--- config.mk ---
export PLATFORM = ihp-sg13g2
export DESIGN_NAME = overlay_box_gen_flat
export DESIGN_NICKNAME = d
export VERILOG_FILES = /design/src/rtl/overlay_box_gen_if.sv /design/src/rtl/overlay_box_gen.sv /design/src/flat_wrapper.sv
export SDC_FILE = /design/constraint.sdc
export NUM_CORES = 1
export LEC_CHECK = 0
export BUFFER_PORTS_ARGS = -buffer_cell sg13g2_buf_4
export CAP_MARGIN = 30
export CORE_MARGIN = 20
export CORE_UTILIZATION = 40
export DETAILED_ROUTE_END_ITERATION = 12
export PLACE_DENSITY = 0.61
export SLEW_MARGIN = 20
export SYNTH_ARGS = -nofsm -noshare
export SYNTH_HDL_FRONTEND = slang
export SYNTH_SLANG_ARGS = --single-unit
--- constraint.sdc ---
create_clock -name pixelClockX6 -period 5.01 [get_ports pixelClockX6]
set_input_delay 0.7515 -clock pixelClockX6 [delete_from_list [all_inputs] [get_ports pixelClockX6]]
set_output_delay 0.7515 -clock pixelClockX6 [all_outputs]
set_load 0.01 [all_outputs]
--- src/rtl/overlay_box_gen_if.sv ---
`default_nettype none
`timescale 1ns/1ps
// ============================================================================
// Module      : overlay_box_gen_if
// Description : Host register bus for overlay_box_gen. A write is held on
//               reg_wr (with addr/data stable) until reg_ack pulses.
// Revision    : 1.0  initial release
// ============================================================================
interface overlay_box_gen_if;
  logic        reg_wr;
  logic [2:0]  reg_addr;
  logic [15:0] reg_wdata;
  logic        reg_ack;

  // Host side drives requests, sees the acknowledge
  modport master (output reg_wr, output reg_addr, output reg_wdata, input reg_ack);
  // Overlay generator side
  modport slave  (input reg_wr, input reg_addr, input reg_wdata, output reg_ack);
endinterface
`default_nettype wire

--- src/rtl/overlay_box_gen.sv ---
`default_nettype none
`timescale 1ns/1ps
// ============================================================================
// Module      : overlay_box_gen
// Description : Foreground source for the PAL 576i mixer. Draws a single
//               filled or outline rectangle in one colour; 18'b0 output means
//               transparent. Geometry/colour written into shadow registers are
//               copied to the active set on each vsync_n falling edge.
//               Optional macro OVERLAY_BLINK_EN adds a 32-on/32-off field blink.
// Revision    : 1.0  initial release
// ============================================================================
module overlay_box_gen #(
  parameter int H_START  = 132,
  parameter int V_START  = 23,
  parameter int H_ACTIVE = 720,
  parameter int V_ACTIVE = 288
) (
  input  logic                pixelClockX6,
  input  logic                nReset,
  input  logic [2:0]          pixelClockPhase,
  input  logic                hsync_n,
  input  logic                vsync_n,
  overlay_box_gen_if.slave    reg_bus,
  output logic [17:0]         rgb_fg
);

  localparam logic [10:0] H_LO = 11'(H_START);
  localparam logic [10:0] H_HI = 11'(H_START + H_ACTIVE);
  localparam logic [9:0]  V_LO = 10'(V_START);
  localparam logic [9:0]  V_HI = 10'(V_START + V_ACTIVE);

  logic        hsync_hist_q, vsync_hist_q;
  logic        w_hfall, w_vfall, w_pix_strobe;
  logic [10:0] hcnt_q, hcnt_d;
  logic [9:0]  vcnt_q, vcnt_d;
  logic        ack_q;

  logic [10:0] sh_x0_q, sh_x1_q, act_x0_q, act_x1_q;
  logic [9:0]  sh_y0_q, sh_y1_q, act_y0_q, act_y1_q;
  logic [17:0] sh_col_q, act_col_q;
  logic        sh_en_q, sh_out_q, act_en_q, act_out_q;

  logic [10:0] w_x;
  logic [9:0]  w_y;
  logic        w_win, w_inside, w_edge, w_draw, w_blink_ok;
  logic [17:0] w_col, rgb_d, rgb_q;

  assign w_hfall      = hsync_hist_q & ~hsync_n;
  assign w_vfall      = vsync_hist_q & ~vsync_n;
  assign w_pix_strobe = (pixelClockPhase == 3'd0);

  // Sync history for edge detection, valid in any phase
  always_ff @(posedge pixelClockX6 or negedge nReset) begin
    if (!nReset) begin
      hsync_hist_q <= 1'b1;
      vsync_hist_q <= 1'b1;
    end else begin
      hsync_hist_q <= hsync_n;
      vsync_hist_q <= vsync_n;
    end
  end

  // Next-state of the raster counters; vsync clear beats the hsync increment
  always_comb begin
    hcnt_d = hcnt_q;
    if (w_hfall)
      hcnt_d = '0;
    else if (w_pix_strobe && (hcnt_q != 11'h7FF))
      hcnt_d = hcnt_q + 11'd1;

    vcnt_d = vcnt_q;
    if (w_vfall)
      vcnt_d = '0;
    else if (w_hfall && (vcnt_q != 10'h3FF))
      vcnt_d = vcnt_q + 10'd1;
  end

  // Raster counter registers
  always_ff @(posedge pixelClockX6 or negedge nReset) begin
    if (!nReset) begin
      hcnt_q <= '0;
      vcnt_q <= '0;
    end else begin
      hcnt_q <= hcnt_d;
      vcnt_q <= vcnt_d;
    end
  end

  // Acknowledge one cycle after a request is first seen; ack never repeats back-to-back
  always_ff @(posedge pixelClockX6 or negedge nReset) begin
    if (!nReset) ack_q <= 1'b0;
    else         ack_q <= reg_bus.reg_wr & ~ack_q;
  end

  assign reg_bus.reg_ack = ack_q;

  // Shadow registers capture at the end of the ack cycle, so a write acked on
  // the vsync cycle misses that field's transfer and waits for the next one
  always_ff @(posedge pixelClockX6 or negedge nReset) begin
    if (!nReset) begin
      sh_x0_q  <= '0;
      sh_y0_q  <= '0;
      sh_x1_q  <= '0;
      sh_y1_q  <= '0;
      sh_col_q <= '0;
      sh_en_q  <= 1'b0;
      sh_out_q <= 1'b0;
    end else if (ack_q) begin
      case (reg_bus.reg_addr)
        3'd0: sh_x0_q <= reg_bus.reg_wdata[10:0];
        3'd1: sh_y0_q <= reg_bus.reg_wdata[9:0];
        3'd2: sh_x1_q <= reg_bus.reg_wdata[10:0];
        3'd3: sh_y1_q <= reg_bus.reg_wdata[9:0];
        3'd4: sh_col_q[15:0] <= reg_bus.reg_wdata;
        3'd5: begin
          sh_col_q[17:16] <= reg_bus.reg_wdata[1:0];
          sh_en_q         <= reg_bus.reg_wdata[8];
          sh_out_q        <= reg_bus.reg_wdata[9];
        end
        default: ;
      endcase
    end
  end

  // Coherent per-field copy of the shadow set
  always_ff @(posedge pixelClockX6 or negedge nReset) begin
    if (!nReset) begin
      act_x0_q  <= '0;
      act_y0_q  <= '0;
      act_x1_q  <= '0;
      act_y1_q  <= '0;
      act_col_q <= '0;
      act_en_q  <= 1'b0;
      act_out_q <= 1'b0;
    end else if (w_vfall) begin
      act_x0_q  <= sh_x0_q;
      act_y0_q  <= sh_y0_q;
      act_x1_q  <= sh_x1_q;
      act_y1_q  <= sh_y1_q;
      act_col_q <= sh_col_q;
      act_en_q  <= sh_en_q;
      act_out_q <= sh_out_q;
    end
  end

`ifdef OVERLAY_BLINK_EN
  logic       sh_blink_q, act_blink_q;
  logic [5:0] fcnt_q;

  // Blink enable bit and a free-running field counter (wraps after 63)
  always_ff @(posedge pixelClockX6 or negedge nReset) begin
    if (!nReset) begin
      sh_blink_q  <= 1'b0;
      act_blink_q <= 1'b0;
      fcnt_q      <= '0;
    end else begin
      if (ack_q && (reg_bus.reg_addr == 3'd5))
        sh_blink_q <= reg_bus.reg_wdata[10];
      if (w_vfall) begin
        act_blink_q <= sh_blink_q;
        fcnt_q      <= fcnt_q + 6'd1;
      end
    end
  end

  assign w_blink_ok = ~(act_blink_q & fcnt_q[5]);
`else
  assign w_blink_ok = 1'b1;
`endif

  assign w_x = hcnt_q - H_LO;
  assign w_y = vcnt_q - V_LO;

  // Pixel decision; an inverted box (X0>X1 or Y0>Y1) fails the inside test
  always_comb begin
    w_win    = (hcnt_q >= H_LO) && (hcnt_q < H_HI) && (vcnt_q >= V_LO) && (vcnt_q < V_HI);
    w_inside = (w_x >= act_x0_q) && (w_x <= act_x1_q) &&
               (w_y >= act_y0_q) && (w_y <= act_y1_q);
    w_edge   = (w_x == act_x0_q) || (w_x == act_x1_q) ||
               (w_y == act_y0_q) || (w_y == act_y1_q);
    w_draw   = act_en_q && w_win && w_inside && (!act_out_q || w_edge) && w_blink_ok;
    w_col    = (act_col_q == 18'd0) ? 18'h00001 : act_col_q;
    rgb_d    = w_draw ? w_col : 18'd0;
  end

  // Output updates only on pixel strobes and holds for the other phases
  always_ff @(posedge pixelClockX6 or negedge nReset) begin
    if (!nReset)           rgb_q <= '0;
    else if (w_pix_strobe) rgb_q <= rgb_d;
  end

  assign rgb_fg = rgb_q;

endmodule
`default_nettype wire
--- src/flat_wrapper.sv ---
// flat-port wrapper written by rule: the top's interface ports become plain ports
module overlay_box_gen_flat 
#(
  parameter int H_START  = 132,
  parameter int V_START  = 23,
  parameter int H_ACTIVE = 720,
  parameter int V_ACTIVE = 288
)
  (pixelClockX6, nReset, pixelClockPhase, hsync_n, vsync_n, rgb_fg, reg_bus_reg_wr, reg_bus_reg_addr, reg_bus_reg_wdata, reg_bus_reg_ack);
  overlay_box_gen_if reg_bus_i ();
  input  logic pixelClockX6;
  input  logic nReset;
  input  logic [2:0] pixelClockPhase;
  input  logic hsync_n;
  input  logic vsync_n;
  output logic [17:0] rgb_fg;
  input wire logic [$bits(reg_bus_i.reg_wr)-1:0] reg_bus_reg_wr;
  input wire logic [$bits(reg_bus_i.reg_addr)-1:0] reg_bus_reg_addr;
  input wire logic [$bits(reg_bus_i.reg_wdata)-1:0] reg_bus_reg_wdata;
  output wire logic [$bits(reg_bus_i.reg_ack)-1:0] reg_bus_reg_ack;
  assign reg_bus_i.reg_wr = reg_bus_reg_wr;
  assign reg_bus_i.reg_addr = reg_bus_reg_addr;
  assign reg_bus_i.reg_wdata = reg_bus_reg_wdata;
  assign reg_bus_reg_ack = reg_bus_i.reg_ack;
  overlay_box_gen #(.H_START(H_START), .V_START(V_START), .H_ACTIVE(H_ACTIVE), .V_ACTIVE(V_ACTIVE)) u_core (.pixelClockX6(pixelClockX6), .nReset(nReset), .pixelClockPhase(pixelClockPhase), .hsync_n(hsync_n), .vsync_n(vsync_n), .reg_bus(reg_bus_i), .rgb_fg(rgb_fg));
endmodule
==> impl_metrics.csv, run 1 <==
group,metric,value,unit
status,status,"finished, violations left",
status,violations,"max-fanout violations",
routing,dr.pass1.iters,4,
clock_tree,h-tree-depth,5,
global_routing,track_usage,0.06625,
finish,drive_above_1_share,0.09827,
finish,antennaDiodeCount,0,
yosys,synth_top_cell_by_area,"dfrbpq_1",
finish,nFillCells,2314,
setup_path,arrival,2.83,ns
floorplanning,io_pins,46,
clock_tree,path_clk_slew,0.03,ns
global_routing,grt_pass1_wl,45.40,mm
clock_tree,cts_setup_buffers,0,
finish,utilization,0.4623,
finish,nets,1061,
routing,ant_nets,0,
floorplanning,core.rowCount,52,
min_path,hold_path.class,"register to register",
sta,rsz0062_at_grt,"false",
power_and_ir_drop,p_per_area,226.5,nW/µm²
yosys,syn-mean-instance-area,17.32,µm²
sta,period_share,0.5197,
yosys,yosys.cell_count.top_type,"dfrbpq_1",
global_routing,antenna_found_initial,0,
sta,slew_viol_final,0,
sta,tns,0,ns
sta,tightest_slew,0.4738,ns
power_and_ir_drop,p_leak,1442,nW
place,post-place-ws,2.384,ns
clock_tree,numCtsBuffers,49,
floorplanning,die_area,58350,µm²
setup_path,path_common_cell,"buf_1",
sta,worst_slack,2.406,ns
floorplanning,die_w,241.6,µm
run,cap_violations,0,
sta,clock_skew,0.007298,ns
sta,maxSlewHeadroom,0.8111,
sta,max_freq,384.1,MHz
global_routing,overflow,0,
finish,synthToLayoutAreaGrowth,12.47,%
clock_tree,ctsRootBufferMaster,"buf_8",
finish,instances_no_fill,1038,
yosys,synthDistinctLibCells,33,
routing,dr.first_iter.drc_count,337,
sta,hold_viol,0,
setup_path,path_cells,"buf_1 -> nand4_1 -> buf_1 -> and3_1 -> xnor2_1 -> nor4_1 -> o21ai_1 -> a221oi_1 -> a21o_1 -> nand4_1 -> buf_1 -> o21ai_1",
floorplanning,taps,0,
setup_path,worstPathRequired,5.24,ns
place,portBuffers,45,
place,place_hpwl,21.88,mm
place,place_inst,983,
clock_tree,cts_tree,"done",
setup_path,setup.worst_path.start_class,"register",
sta,drv_fanout,1,
floorplanning,die_h,241.6,µm
clock_tree,cts_resized,0,
routing,vias,6687,
yosys,synth_area_leaders,"dfrbpq_1 (50%), mux2_1 (11%), o21ai_1 (5.2%)",
yosys,synth_cells,938,
clock_tree,clock_latency,0.37,ns
power_and_ir_drop,ir_drop,0.004256,V
routing,wl,28.72,mm
yosys,ys_seq_elements,166,
setup_path,slowest_delay,0.39,ns
sta,finalCriticalPeriod,2.604,ns
yosys,ys_seq_area_frac,0.5005,
routing,wl_per_cell,27.67,µm
setup_path,cpMaxStageDelayCell,"nand4_1",
clock_tree,clkSinkCount,166,
setup_path,critPathKind,"register to register",
yosys,synth_top_area_share,0.5005,
routing,drc,0,
sta,hold_slack,0.2805,ns
routing,drt-vias-per-instance,6.442,
floorplanning,initial_core_util,0.4111,
floorplanning,core,39530,µm²
global_routing,grt_pass1_vias,7027,
clock_tree,ctsHoldBuffers,0,
setup_path,end_kind,"register",
setup_path,crit_fanout,8,
yosys,synth_common_cells,"dfrbpq_1 (166), mux2_1 (100), o21ai_1 (93), nand2_1 (81), nor2_1 (59)",
place,routabilityCongestion,0.5140,
yosys,synth_area,16250,µm²
clock_tree,cts_buffer_depth,3,
global_routing,grt_max_degree,17,
yosys,ys_warn_count,1,
yosys,synth-main-ff-cell,"dfrbpq_1",
sta,setup_viol,0,
yosys,synth_fp_nets,965,
## layout make-up
| type | instances | area (µm²) | area share |
|---|---|---|---|
| inverters | 51 | 277.6 | 0.01519 |
| flip-flops and latches | 166 | 8132 | 0.4450 |
| clock inverters | 6 | 32.66 | 0.001787 |
| multi-input cells | 641 | 7096 | 0.3883 |
| repair buffers | 125 | 1234 | 0.06751 |
| clock buffers | 49 | 1504 | 0.08230 |
## per-layer routing
metal   vias to the layer above  share of wire  track usage  routed length [µm]
Metal1                     3551              -            -                   -
Metal2                     3049           0.51       0.1560               14550
Metal3                       87           0.47       0.1133               13640
Metal4                        0          0.019            0                 538
Metal5                        -              0            0                   0
## registers in the layout (all words and copies together) (netlist names)
| name | cells |
|---|---|
| u_core.act_y1_q | 10 |
| u_core.sh_en_q | 1 |
| u_core.sh_y1_q | 10 |
| u_core.act_en_q | 1 |
| u_core.sh_col_q | 18 |
| u_core.rgb_fg | 18 |
| u_core.sh_x0_q | 11 |
| u_core.hsync_hist_q | 1 |
| u_core.vsync_hist_q | 1 |
| u_core.hcnt_q | 11 |
| u_core.act_col_q | 18 |
| u_core.sh_y0_q | 10 |
| u_core.vcnt_q | 10 |
| u_core.act_out_q | 1 |
| u_core.reg_bus.reg_ack | 1 |
| u_core.act_x1_q | 11 |
| u_core.sh_out_q | 1 |
| u_core.act_y0_q | 10 |
| u_core.act_x0_q | 11 |
| u_core.sh_x1_q | 11 |
## path summary, 6_finish.rpt
path                                                     from                        endpoint  slack, ns  cells past startpoint
worst min register to register  u_core.sh_x1_q[9]$_DFFE_PN0P_  u_core.act_x1_q[9]$_DFFE_PN0P_       0.28                      2
max in group asynchronous                              nReset  u_core.act_y0_q[3]$_DFFE_PN0P_       3.33                      6
min in group asynchronous                              nReset  u_core.act_x1_q[1]$_DFFE_PN0P_       0.60                      1
worst min-delay path            u_core.sh_x1_q[9]$_DFFE_PN0P_  u_core.act_x1_q[9]$_DFFE_PN0P_       0.28                      2
worst max-delay path             u_core.vcnt_q[4]$_DFFE_PN0P_    u_core.rgb_fg[6]$_DFFE_PN0P_       2.41                     12
worst max register to register   u_core.vcnt_q[4]$_DFFE_PN0P_    u_core.rgb_fg[6]$_DFFE_PN0P_       2.41                     12
## power breakdown
group | internal (mW) | switching [mW]
Combinational | 0.252 | 0.210
Sequential | 2.14 | 0.147
Clock | 0.950 | 0.440
Total | 3.34 | 0.797
## critical path: cells and delay by family, from the launching register on
family,cells,cell delay (ns)
compound gates,4,0.53
xor+xnor,1,0.14
buf+inv,3,0.62
simple gates,4,0.95
flops,1,0.22
## cell usage in the layout (no fill, tap or decap), types with 6 or more instances in the layout
cell	n
nand3b_1	7
xor2_1	15
dfrbpq_1	166
nand3_1	23
nand2b_1	23
or4_1	6
a21o_1	13
and2_1	18
nor3_1	23
nor2_1	59
o21ai_1	93
mux2_1	100
buf_1	80
a221oi_1	14
buf_16	16
xnor2_1	30
nor4_1	23
a22oi_1	19
buf_8	33
a21oi_1	36
nand2_1	81
nor2b_1	21
inv_1	57
buf_4	45
nand4_1	10
## cell families after synthesis
logic type	after synthesis	share of synthesized area
AOI/OAI and AO/OA	177	0.1092
xor gates and xnor gates	45	0.04020
buffers and inverters	131	0.06287
DFF	166	0.5005
muxes	100	0.1117
and+or+nand+nor	319	0.1756
## per-stage QoR
stage / power [mW] / cell area (µm²)
finish: 4.140 / 18280
global route: 4.298 / 18280
CTS: 4.159 / 18280
global placement: 2.756 / 16740
floorplan: 2.624 / 16250
detailed placement: 2.764 / 16740
Note: power is estimated with default switching activity, not from simulation.
==> run 2: changes to the inputs <==
--- a/config.mk
+++ b/config.mk
@@ -10,7 +10,7 @@
 export CORE_MARGIN = 20
 export CORE_UTILIZATION = 40
 export DETAILED_ROUTE_END_ITERATION = 12
-export PLACE_DENSITY = 0.61
+export PLACE_DENSITY = 0.64
 export SLEW_MARGIN = 20
 export SYNTH_ARGS = -nofsm -noshare
 export SYNTH_HDL_FRONTEND = slang
==> constraint.sdc (replaced) <==
create_clock -name pixelClockX6 -period 2.35 [get_ports pixelClockX6]
set_input_delay 0.3525 -clock pixelClockX6 [delete_from_list [all_inputs] [get_ports pixelClockX6]]
set_output_delay 0.3525 -clock pixelClockX6 [all_outputs]
set_load 0.01 [all_outputs]
==> run 2 against run 1 <==
  * The run still ends with max-fanout violations unresolved
  * Maximum frequency grew 23%
  * Final cell count grew 1.2%
  * Clock-buffer cell count is the same
  * Critical path type unchanged
  * Sequential power grew 110%
  * Non-clock buffer count grew 12
  * Via count grew 0.57%
==> impl_metrics.csv, run 2 (synthesis gave the netlist of run 1 again) <==
group,metric,value,unit
setup_path,reg2reg_slack,0.24,ns
finish,final_common_cell,"dfrbpq_1",
floorplanning,die_h,241.6,µm
sta,setup_viol,0,
clock_tree,cts_tree,"done",
finish,final_cell_mix,"dfrbpq_1 (166), mux2_1 (100), o21ai_1 (93)",
global_routing,track_usage,0.06569,
setup_path,setup.worst_path.start_class,"register",
sta,hold_viol,0,
finish,nFillCells,2259,
global_routing,overflow,0,
finish,drive_above_1_share,0.1076,
sta,drv_fanout,1,
status,status,"finished, violations left",
routing,drt-vias-per-instance,6.405,
status,violations,"max-fanout violations",
sta,tightest_slew,0.5014,ns
power_and_ir_drop,p_leak,1442,nW
floorplanning,die_w,241.6,µm
sta,tns,0,ns
power_and_ir_drop,p_comb_frac,0.112,
power_and_ir_drop,clkPwrFrac,0.333,
global_routing,grt_pass1_vias,6916,
setup_path,reg2reg_from,"u_core.vcnt_q[4]$_DFFE_PN0P_",
clock_tree,clkSinkCount,166,
sta,rsz0062_at_grt,"false",
setup_path,rr_endpoint,"u_core.rgb_fg[6]$_DFFE_PN0P_",
setup_path,end_kind,"register",
setup_path,arrival,2.34,ns
sta,maxSlewHeadroom,0.8000,
clock_tree,numCtsBuffers,49,
setup_path,worstPathRequired,2.58,ns
power_and_ir_drop,p_sw,1.678,mW
setup_path,critPathKind,"register to register",
power_and_ir_drop,finalPower,8.812,mW
floorplanning,io_pins,46,
power_and_ir_drop,ir_drop,0.01533,V
place,routabilityCongestion,0.5117,
floorplanning,die_area,58350,µm²
sta,max_freq,474.0,MHz
sta,period_share,0.8977,
power_and_ir_drop,sw_frac_of_total,0.1904,
global_routing,grt_max_degree,17,
min_path,hold_depth,2,
finish,synthToLayoutAreaGrowth,13.48,%
run,cap_violations,0,
clock_tree,clock_latency,0.38,ns
finish,instances_no_fill,1050,
global_routing,antenna_found_initial,0,
floorplanning,initial_core_util,0.4111,
clock_tree,cts_buffer_depth,3,
clock_tree,ctsRootBufferMaster,"buf_8",
routing,drc,0,
finish,nets,1073,
place,place_inst,994,
sta,slew_viol_final,0,
routing,wl,28.61,mm
sta,finalCriticalPeriod,2.110,ns
power_and_ir_drop,p_seq_frac,0.554,
floorplanning,core,39530,µm²
routing,dr.first_iter.drc_count,334,
place,place_hpwl,22.21,mm
min_path,hold_path.class,"input port to register",
floorplanning,taps,0,
setup_path,crit_fanout,8,
routing,vias,6725,
setup_path,r2r_cells,10,
place,portBuffers,45,
clock_tree,ctsHoldBuffers,0,
routing,ant_nets,0,
power_and_ir_drop,p_per_area,477.9,nW/µm²
sta,clock_skew,0.01405,ns
min_path,min-delay-start,"vsync_n",
clock_tree,h-tree-depth,5,
power_and_ir_drop,p_int,7.132,mW
clock_tree,path_clk_slew,0.03,ns
finish,antennaDiodeCount,0,
routing,dr.pass1.iters,5,
floorplanning,core.rowCount,52,
min_path,hold_end,"u_core.vsync_hist_q$_DFF_PN1_",
global_routing,grt_pass1_wl,45.17,mm
routing,wl_per_cell,27.24,µm
[run 2: cell count changes in the layout (fill, tap and decap cells not counted), sizes merged]
cell,previous run,this run
buf,174,186
[run 2: critical path, stage by stage (launching register included)]
cell and delay, ns:
dfrbpq_1 0.24, and4_1 0.19, nor4_1 0.28, mux2_1 0.27
or4_1 0.23, nor4_1 0.23, a21o_1 0.13, nand4_1 0.09
buf_4 0.11, buf_4 0.10, o21ai_1 0.09
[run 2: per-layer routing]
metal	wire [µm]	global-route usage	vias up	share of wire
Metal5	0	0	-	0
Metal2	14550	0.1551	3039	0.51
Metal4	530	0.0003742	0	0.019
Metal1	-	-	3583	-
Metal3	13530	0.1117	103	0.47
[run 2: worst max path at each step]
| stage | start | end | slack [ns] | cells after the start |
|---|---|---|---|---|
| floorplan | u_core.vcnt_q[4]$_DFFE_PN0P_ | u_core.rgb_fg[10]$_DFFE_PN0P_ | 0.61 | 13 |
| global placement | u_core.vcnt_q[3]$_DFFE_PN0P_ | u_core.rgb_fg[0]$_DFFE_PN0P_ | 0.09 | 12 |
| detailed placement | u_core.vcnt_q[3]$_DFFE_PN0P_ | u_core.rgb_fg[6]$_DFFE_PN0P_ | 0.05 | 12 |
| CTS | u_core.vcnt_q[3]$_DFFE_PN0P_ | u_core.rgb_fg[6]$_DFFE_PN0P_ | 0.05 | 12 |
| global route | u_core.vcnt_q[3]$_DFFE_PN0P_ | u_core.rgb_fg[1]$_DFFE_PN0P_ | 0.09 | 13 |
| finish | u_core.vcnt_q[4]$_DFFE_PN0P_ | u_core.rgb_fg[6]$_DFFE_PN0P_ | 0.24 | 10 |
[run 2: layout make-up]
| cell class | instances | area, µm² | share of cell area |
|---|---|---|---|
| clock buffer | 49 | 1504 | 0.08157 |
| clock inverter | 6 | 32.66 | 0.001771 |
| inverter | 51 | 277.6 | 0.01505 |
| multi-input combinational | 641 | 7096 | 0.3848 |
| sequential | 166 | 8132 | 0.4410 |
| timing repair buffer | 137 | 1397 | 0.07577 |
[run 2: power groups by stage]
| stage | Combinational, mW | Clock [mW] | Sequential (mW) |
|---|---|---|---|
| final | 0.990 | 2.94 | 4.88 |
| after global routing | 1.10 | 3.10 | 4.95 |
| after CTS | 0.992 | 2.96 | 4.89 |
| after detailed placement | 0.985 | 0 | 4.92 |
| after global placement | 0.971 | 0 | 4.91 |
| after floorplan | 0.853 | 0 | 4.74 |
[run 2: repair_timing]
action	4_1_cts	5_1_grt
setup buffers	0	1
endpoints found under the hold margin	0	0
endpoints found under the setup margin	0	18
resized for setup	0	0
[run 2: per-stage QoR]
stage / setup WS, ns / cell area (µm²) / hold WS (ns) / util
after global placement: 0.08539 / 16890 / 0.2735 / 0.4272
after global routing: 0.08705 / 18440 / 0.05846 / 0.4664
final: 0.2404 / 18440 / 0.1112 / 0.4664
after detailed placement: 0.05414 / 16890 / 0.2697 / 0.4272
after floorplan: 0.6116 / 16250 / 0.2623 / -
after CTS: 0.05361 / 18430 / 0.08632 / 0.4661
==> run 3: changes to the inputs <==
--- a/config.mk
+++ b/config.mk
@@ -7,6 +7,7 @@
 export LEC_CHECK = 0
 export BUFFER_PORTS_ARGS = -buffer_cell sg13g2_buf_4
 export CAP_MARGIN = 30
+export CORE_ASPECT_RATIO = 2
 export CORE_MARGIN = 20
 export CORE_UTILIZATION = 40
 export DETAILED_ROUTE_END_ITERATION = 12
==> run 3 against run 2 <==
  * The run still ends with max-fanout violations unresolved
  * Sequential power about the same
  * Core utilization increased by 1.6 points
  * Critical path type unchanged
  * Via count increased by 5.2%
  * Wire length increased by 9.5%
  * Maximum frequency increased by 0.29%
==> impl_metrics.csv, run 3 (synthesis gave the netlist of run 1 again) <==
group,metric,value,unit
global_routing,grt_pass1_wl,48.44,mm
setup_path,r2r_cells,14,
sta,clock_skew,0.01090,ns
power_and_ir_drop,p_per_area,523.5,nW/µm²
setup_path,cp-startpoint,"u_core.vcnt_q[2]$_DFFE_PN0P_",
place,place_hpwl,24.45,mm
place,portBuffers,45,
floorplanning,taps,0,
setup_path,crit_fanout,8,
finish,antennaDiodeCount,0,
min_path,hold_depth,2,
place,place_inst,997,
setup_path,worstPathRequired,2.50,ns
routing,dr_wl_metal4,2.148,mm
finish,final_common_cell,"dfrbpq_1",
finish,synthToLayoutAreaGrowth,18.06,%
sta,period_share,0.8951,
floorplanning,core.rowCount,74,
setup_path,cpMaxStageDelayCell,"dfrbpq_1",
sta,slew_viol_final,0,
sta,max_freq,475.4,MHz
routing,wl,31.32,mm
clock_tree,clock_latency,0.29,ns
routing,wirelength_metal2,18.19,mm
floorplanning,core,39740,µm²
setup_path,arrival,2.26,ns
global_routing,grt_pass1_vias,6921,
floorplanning,initial_core_util,0.4089,
clock_tree,cts_tree,"done",
finish,seq_area,8134,µm²
routing,dr.pass1.iters,5,
clock_tree,cts_buffer_depth,3,
floorplanning,io_pins,46,
sta,drv_fanout,1,
global_routing,grt_max_degree,17,
setup_path,setup.worst_path.start_class,"register",
setup_path,worst-path-buf-inv,5,
sta,tightest_slew,0.5108,ns
clock_tree,ctsRootBufferMaster,"buf_16",
setup_path,slowest_delay,0.20,ns
floorplanning,die_w,182.5,µm
min_path,hold_path.class,"input port to register",
finish,nets,1079,
sta,hold_viol,0,
global_routing,antenna_found_initial,0,
sta,finalCriticalPeriod,2.104,ns
global_routing,track_usage,0.07191,
clock_tree,clkSinkCount,166,
finish,multi_input_area,7131,µm²
routing,ant_nets,0,
setup_path,reg2reg_slack,0.25,ns
power_and_ir_drop,ir_drop,0.007462,V
clock_tree,path_clk_slew,0.02,ns
min_path,min-delay-start,"vsync_n",
routing,vias,7077,
global_routing,overflow,0,
run,cap_violations,0,
finish,final_cell_mix,"dfrbpq_1 (165), mux2_1 (100), o21ai_1 (93)",
floorplanning,die_h,325.0,µm
place,routabilityCongestion,0.5055,
sta,hold_slack,0.1859,ns
clock_tree,ctsHoldBuffers,0,
routing,wl_per_cell,29.66,µm
routing,drt-vias-per-instance,6.702,
setup_path,cp_top_family,"compound AO/OA/AOI/OAI gates",
min_path,hold_end,"u_core.vsync_hist_q$_DFF_PN1_",
setup_path,critPathKind,"register to register",
floorplanning,die_area,59330,µm²
status,violations,"max-fanout violations",
sta,setup_viol,0,
finish,instances_no_fill,1056,
routing,drc,0,
setup_path,reg2reg_from,"u_core.vcnt_q[2]$_DFFE_PN0P_",
routing,dr.first_iter.drc_count,445,
clock_tree,h-tree-depth,5,
power_and_ir_drop,p_leak,1425,nW
sta,maxSlewHeadroom,0.7963,
clock_tree,numCtsBuffers,49,
setup_path,rr_endpoint,"u_core.rgb_fg[13]$_DFFE_PN0P_",
status,status,"finished, violations left",
routing,metal3_length,10.98,mm
setup_path,end_kind,"register",
setup_path,path_cells,"buf_1 -> buf_1 -> nand2b_1 -> a21oi_1 -> o21ai_1 -> a221oi_1 -> buf_2 -> o21ai_1 -> a221oi_1 -> a21o_1 -> nand4_1 -> buf_2 -> buf_2 -> o21ai_1",
finish,nFillCells,2247,
finish,drive_above_1_share,0.1127,
run 3: changes by cell type in the layout (fill, tap and decap cells not counted), moves of 2 or more:
cell    previous run  this run
buf_2              4        12
nor4_1            23        21
buf_1             81        86
buf_8             35         0
buf_16            16        49
nor4_2             2         4
buf_4             50        45
run 3: worst max-delay path by stage:
stage               cells after the start                             to
finish                                 14  u_core.rgb_fg[13]$_DFFE_PN0P_
global route                           14  u_core.rgb_fg[13]$_DFFE_PN0P_
floorplan                              13  u_core.rgb_fg[10]$_DFFE_PN0P_
detailed placement                     13  u_core.rgb_fg[13]$_DFFE_PN0P_
CTS                                    13  u_core.rgb_fg[13]$_DFFE_PN0P_
global placement                       13   u_core.rgb_fg[8]$_DFFE_PN0P_
run 3: report_power, final:
part / switching [mW] / total [mW] / internal [mW]
combinational: 0.480 / 1.03 / 0.545
sequential: 0.313 / 4.88 / 4.57
clock: 1.11 / 4.13 / 3.02
run 3: per-stage QoR:
stage / utilization / area (µm²) / setup TNS [ns] / power, mW / setup slack (ns)
5_1_grt: 0.4827 / 19180 / -0.006273 / 10.37 / -0.003550
2_1_floorplan: - / 16250 / 0 / 5.594 / 0.6116
3_5_place_dp: 0.4241 / 16860 / -0.001068 / 5.924 / -0.001068
6_report: 0.4827 / 19180 / 0 / 10.04 / 0.2465
3_3_place_gp: 0.4241 / 16860 / 0 / 5.894 / 0.0008009
4_1_cts: 0.4811 / 19120 / 0 / 10.08 / 0.08586
run 3: final cells by class:
class / count / share of cell area
Sequential cell: 166 / 0.4240
Clock buffer: 49 / 0.1159
Timing Repair Buffer: 143 / 0.07226
Multi-Input combinational cell: 641 / 0.3717
Clock inverter: 6 / 0.001702
Inverter: 51 / 0.01447
run 3: layer usage:
layer,vias to the layer above,track usage,part of all wire
Metal3,248,0.08872,0.35
Metal1,3601,-,-
Metal5,-,0,0
Metal4,0,0.003646,0.069
Metal2,3228,0.2093,0.58
run 3: timing repair:
action / 4_1_cts / 5_1_grt
setup endpoints to repair: 16 / 16
pin swaps: 0 / 4
setup buffers: 0 / 4
gates resized for setup: 1 / 7
endpoints found under the hold margin: 0 / 0
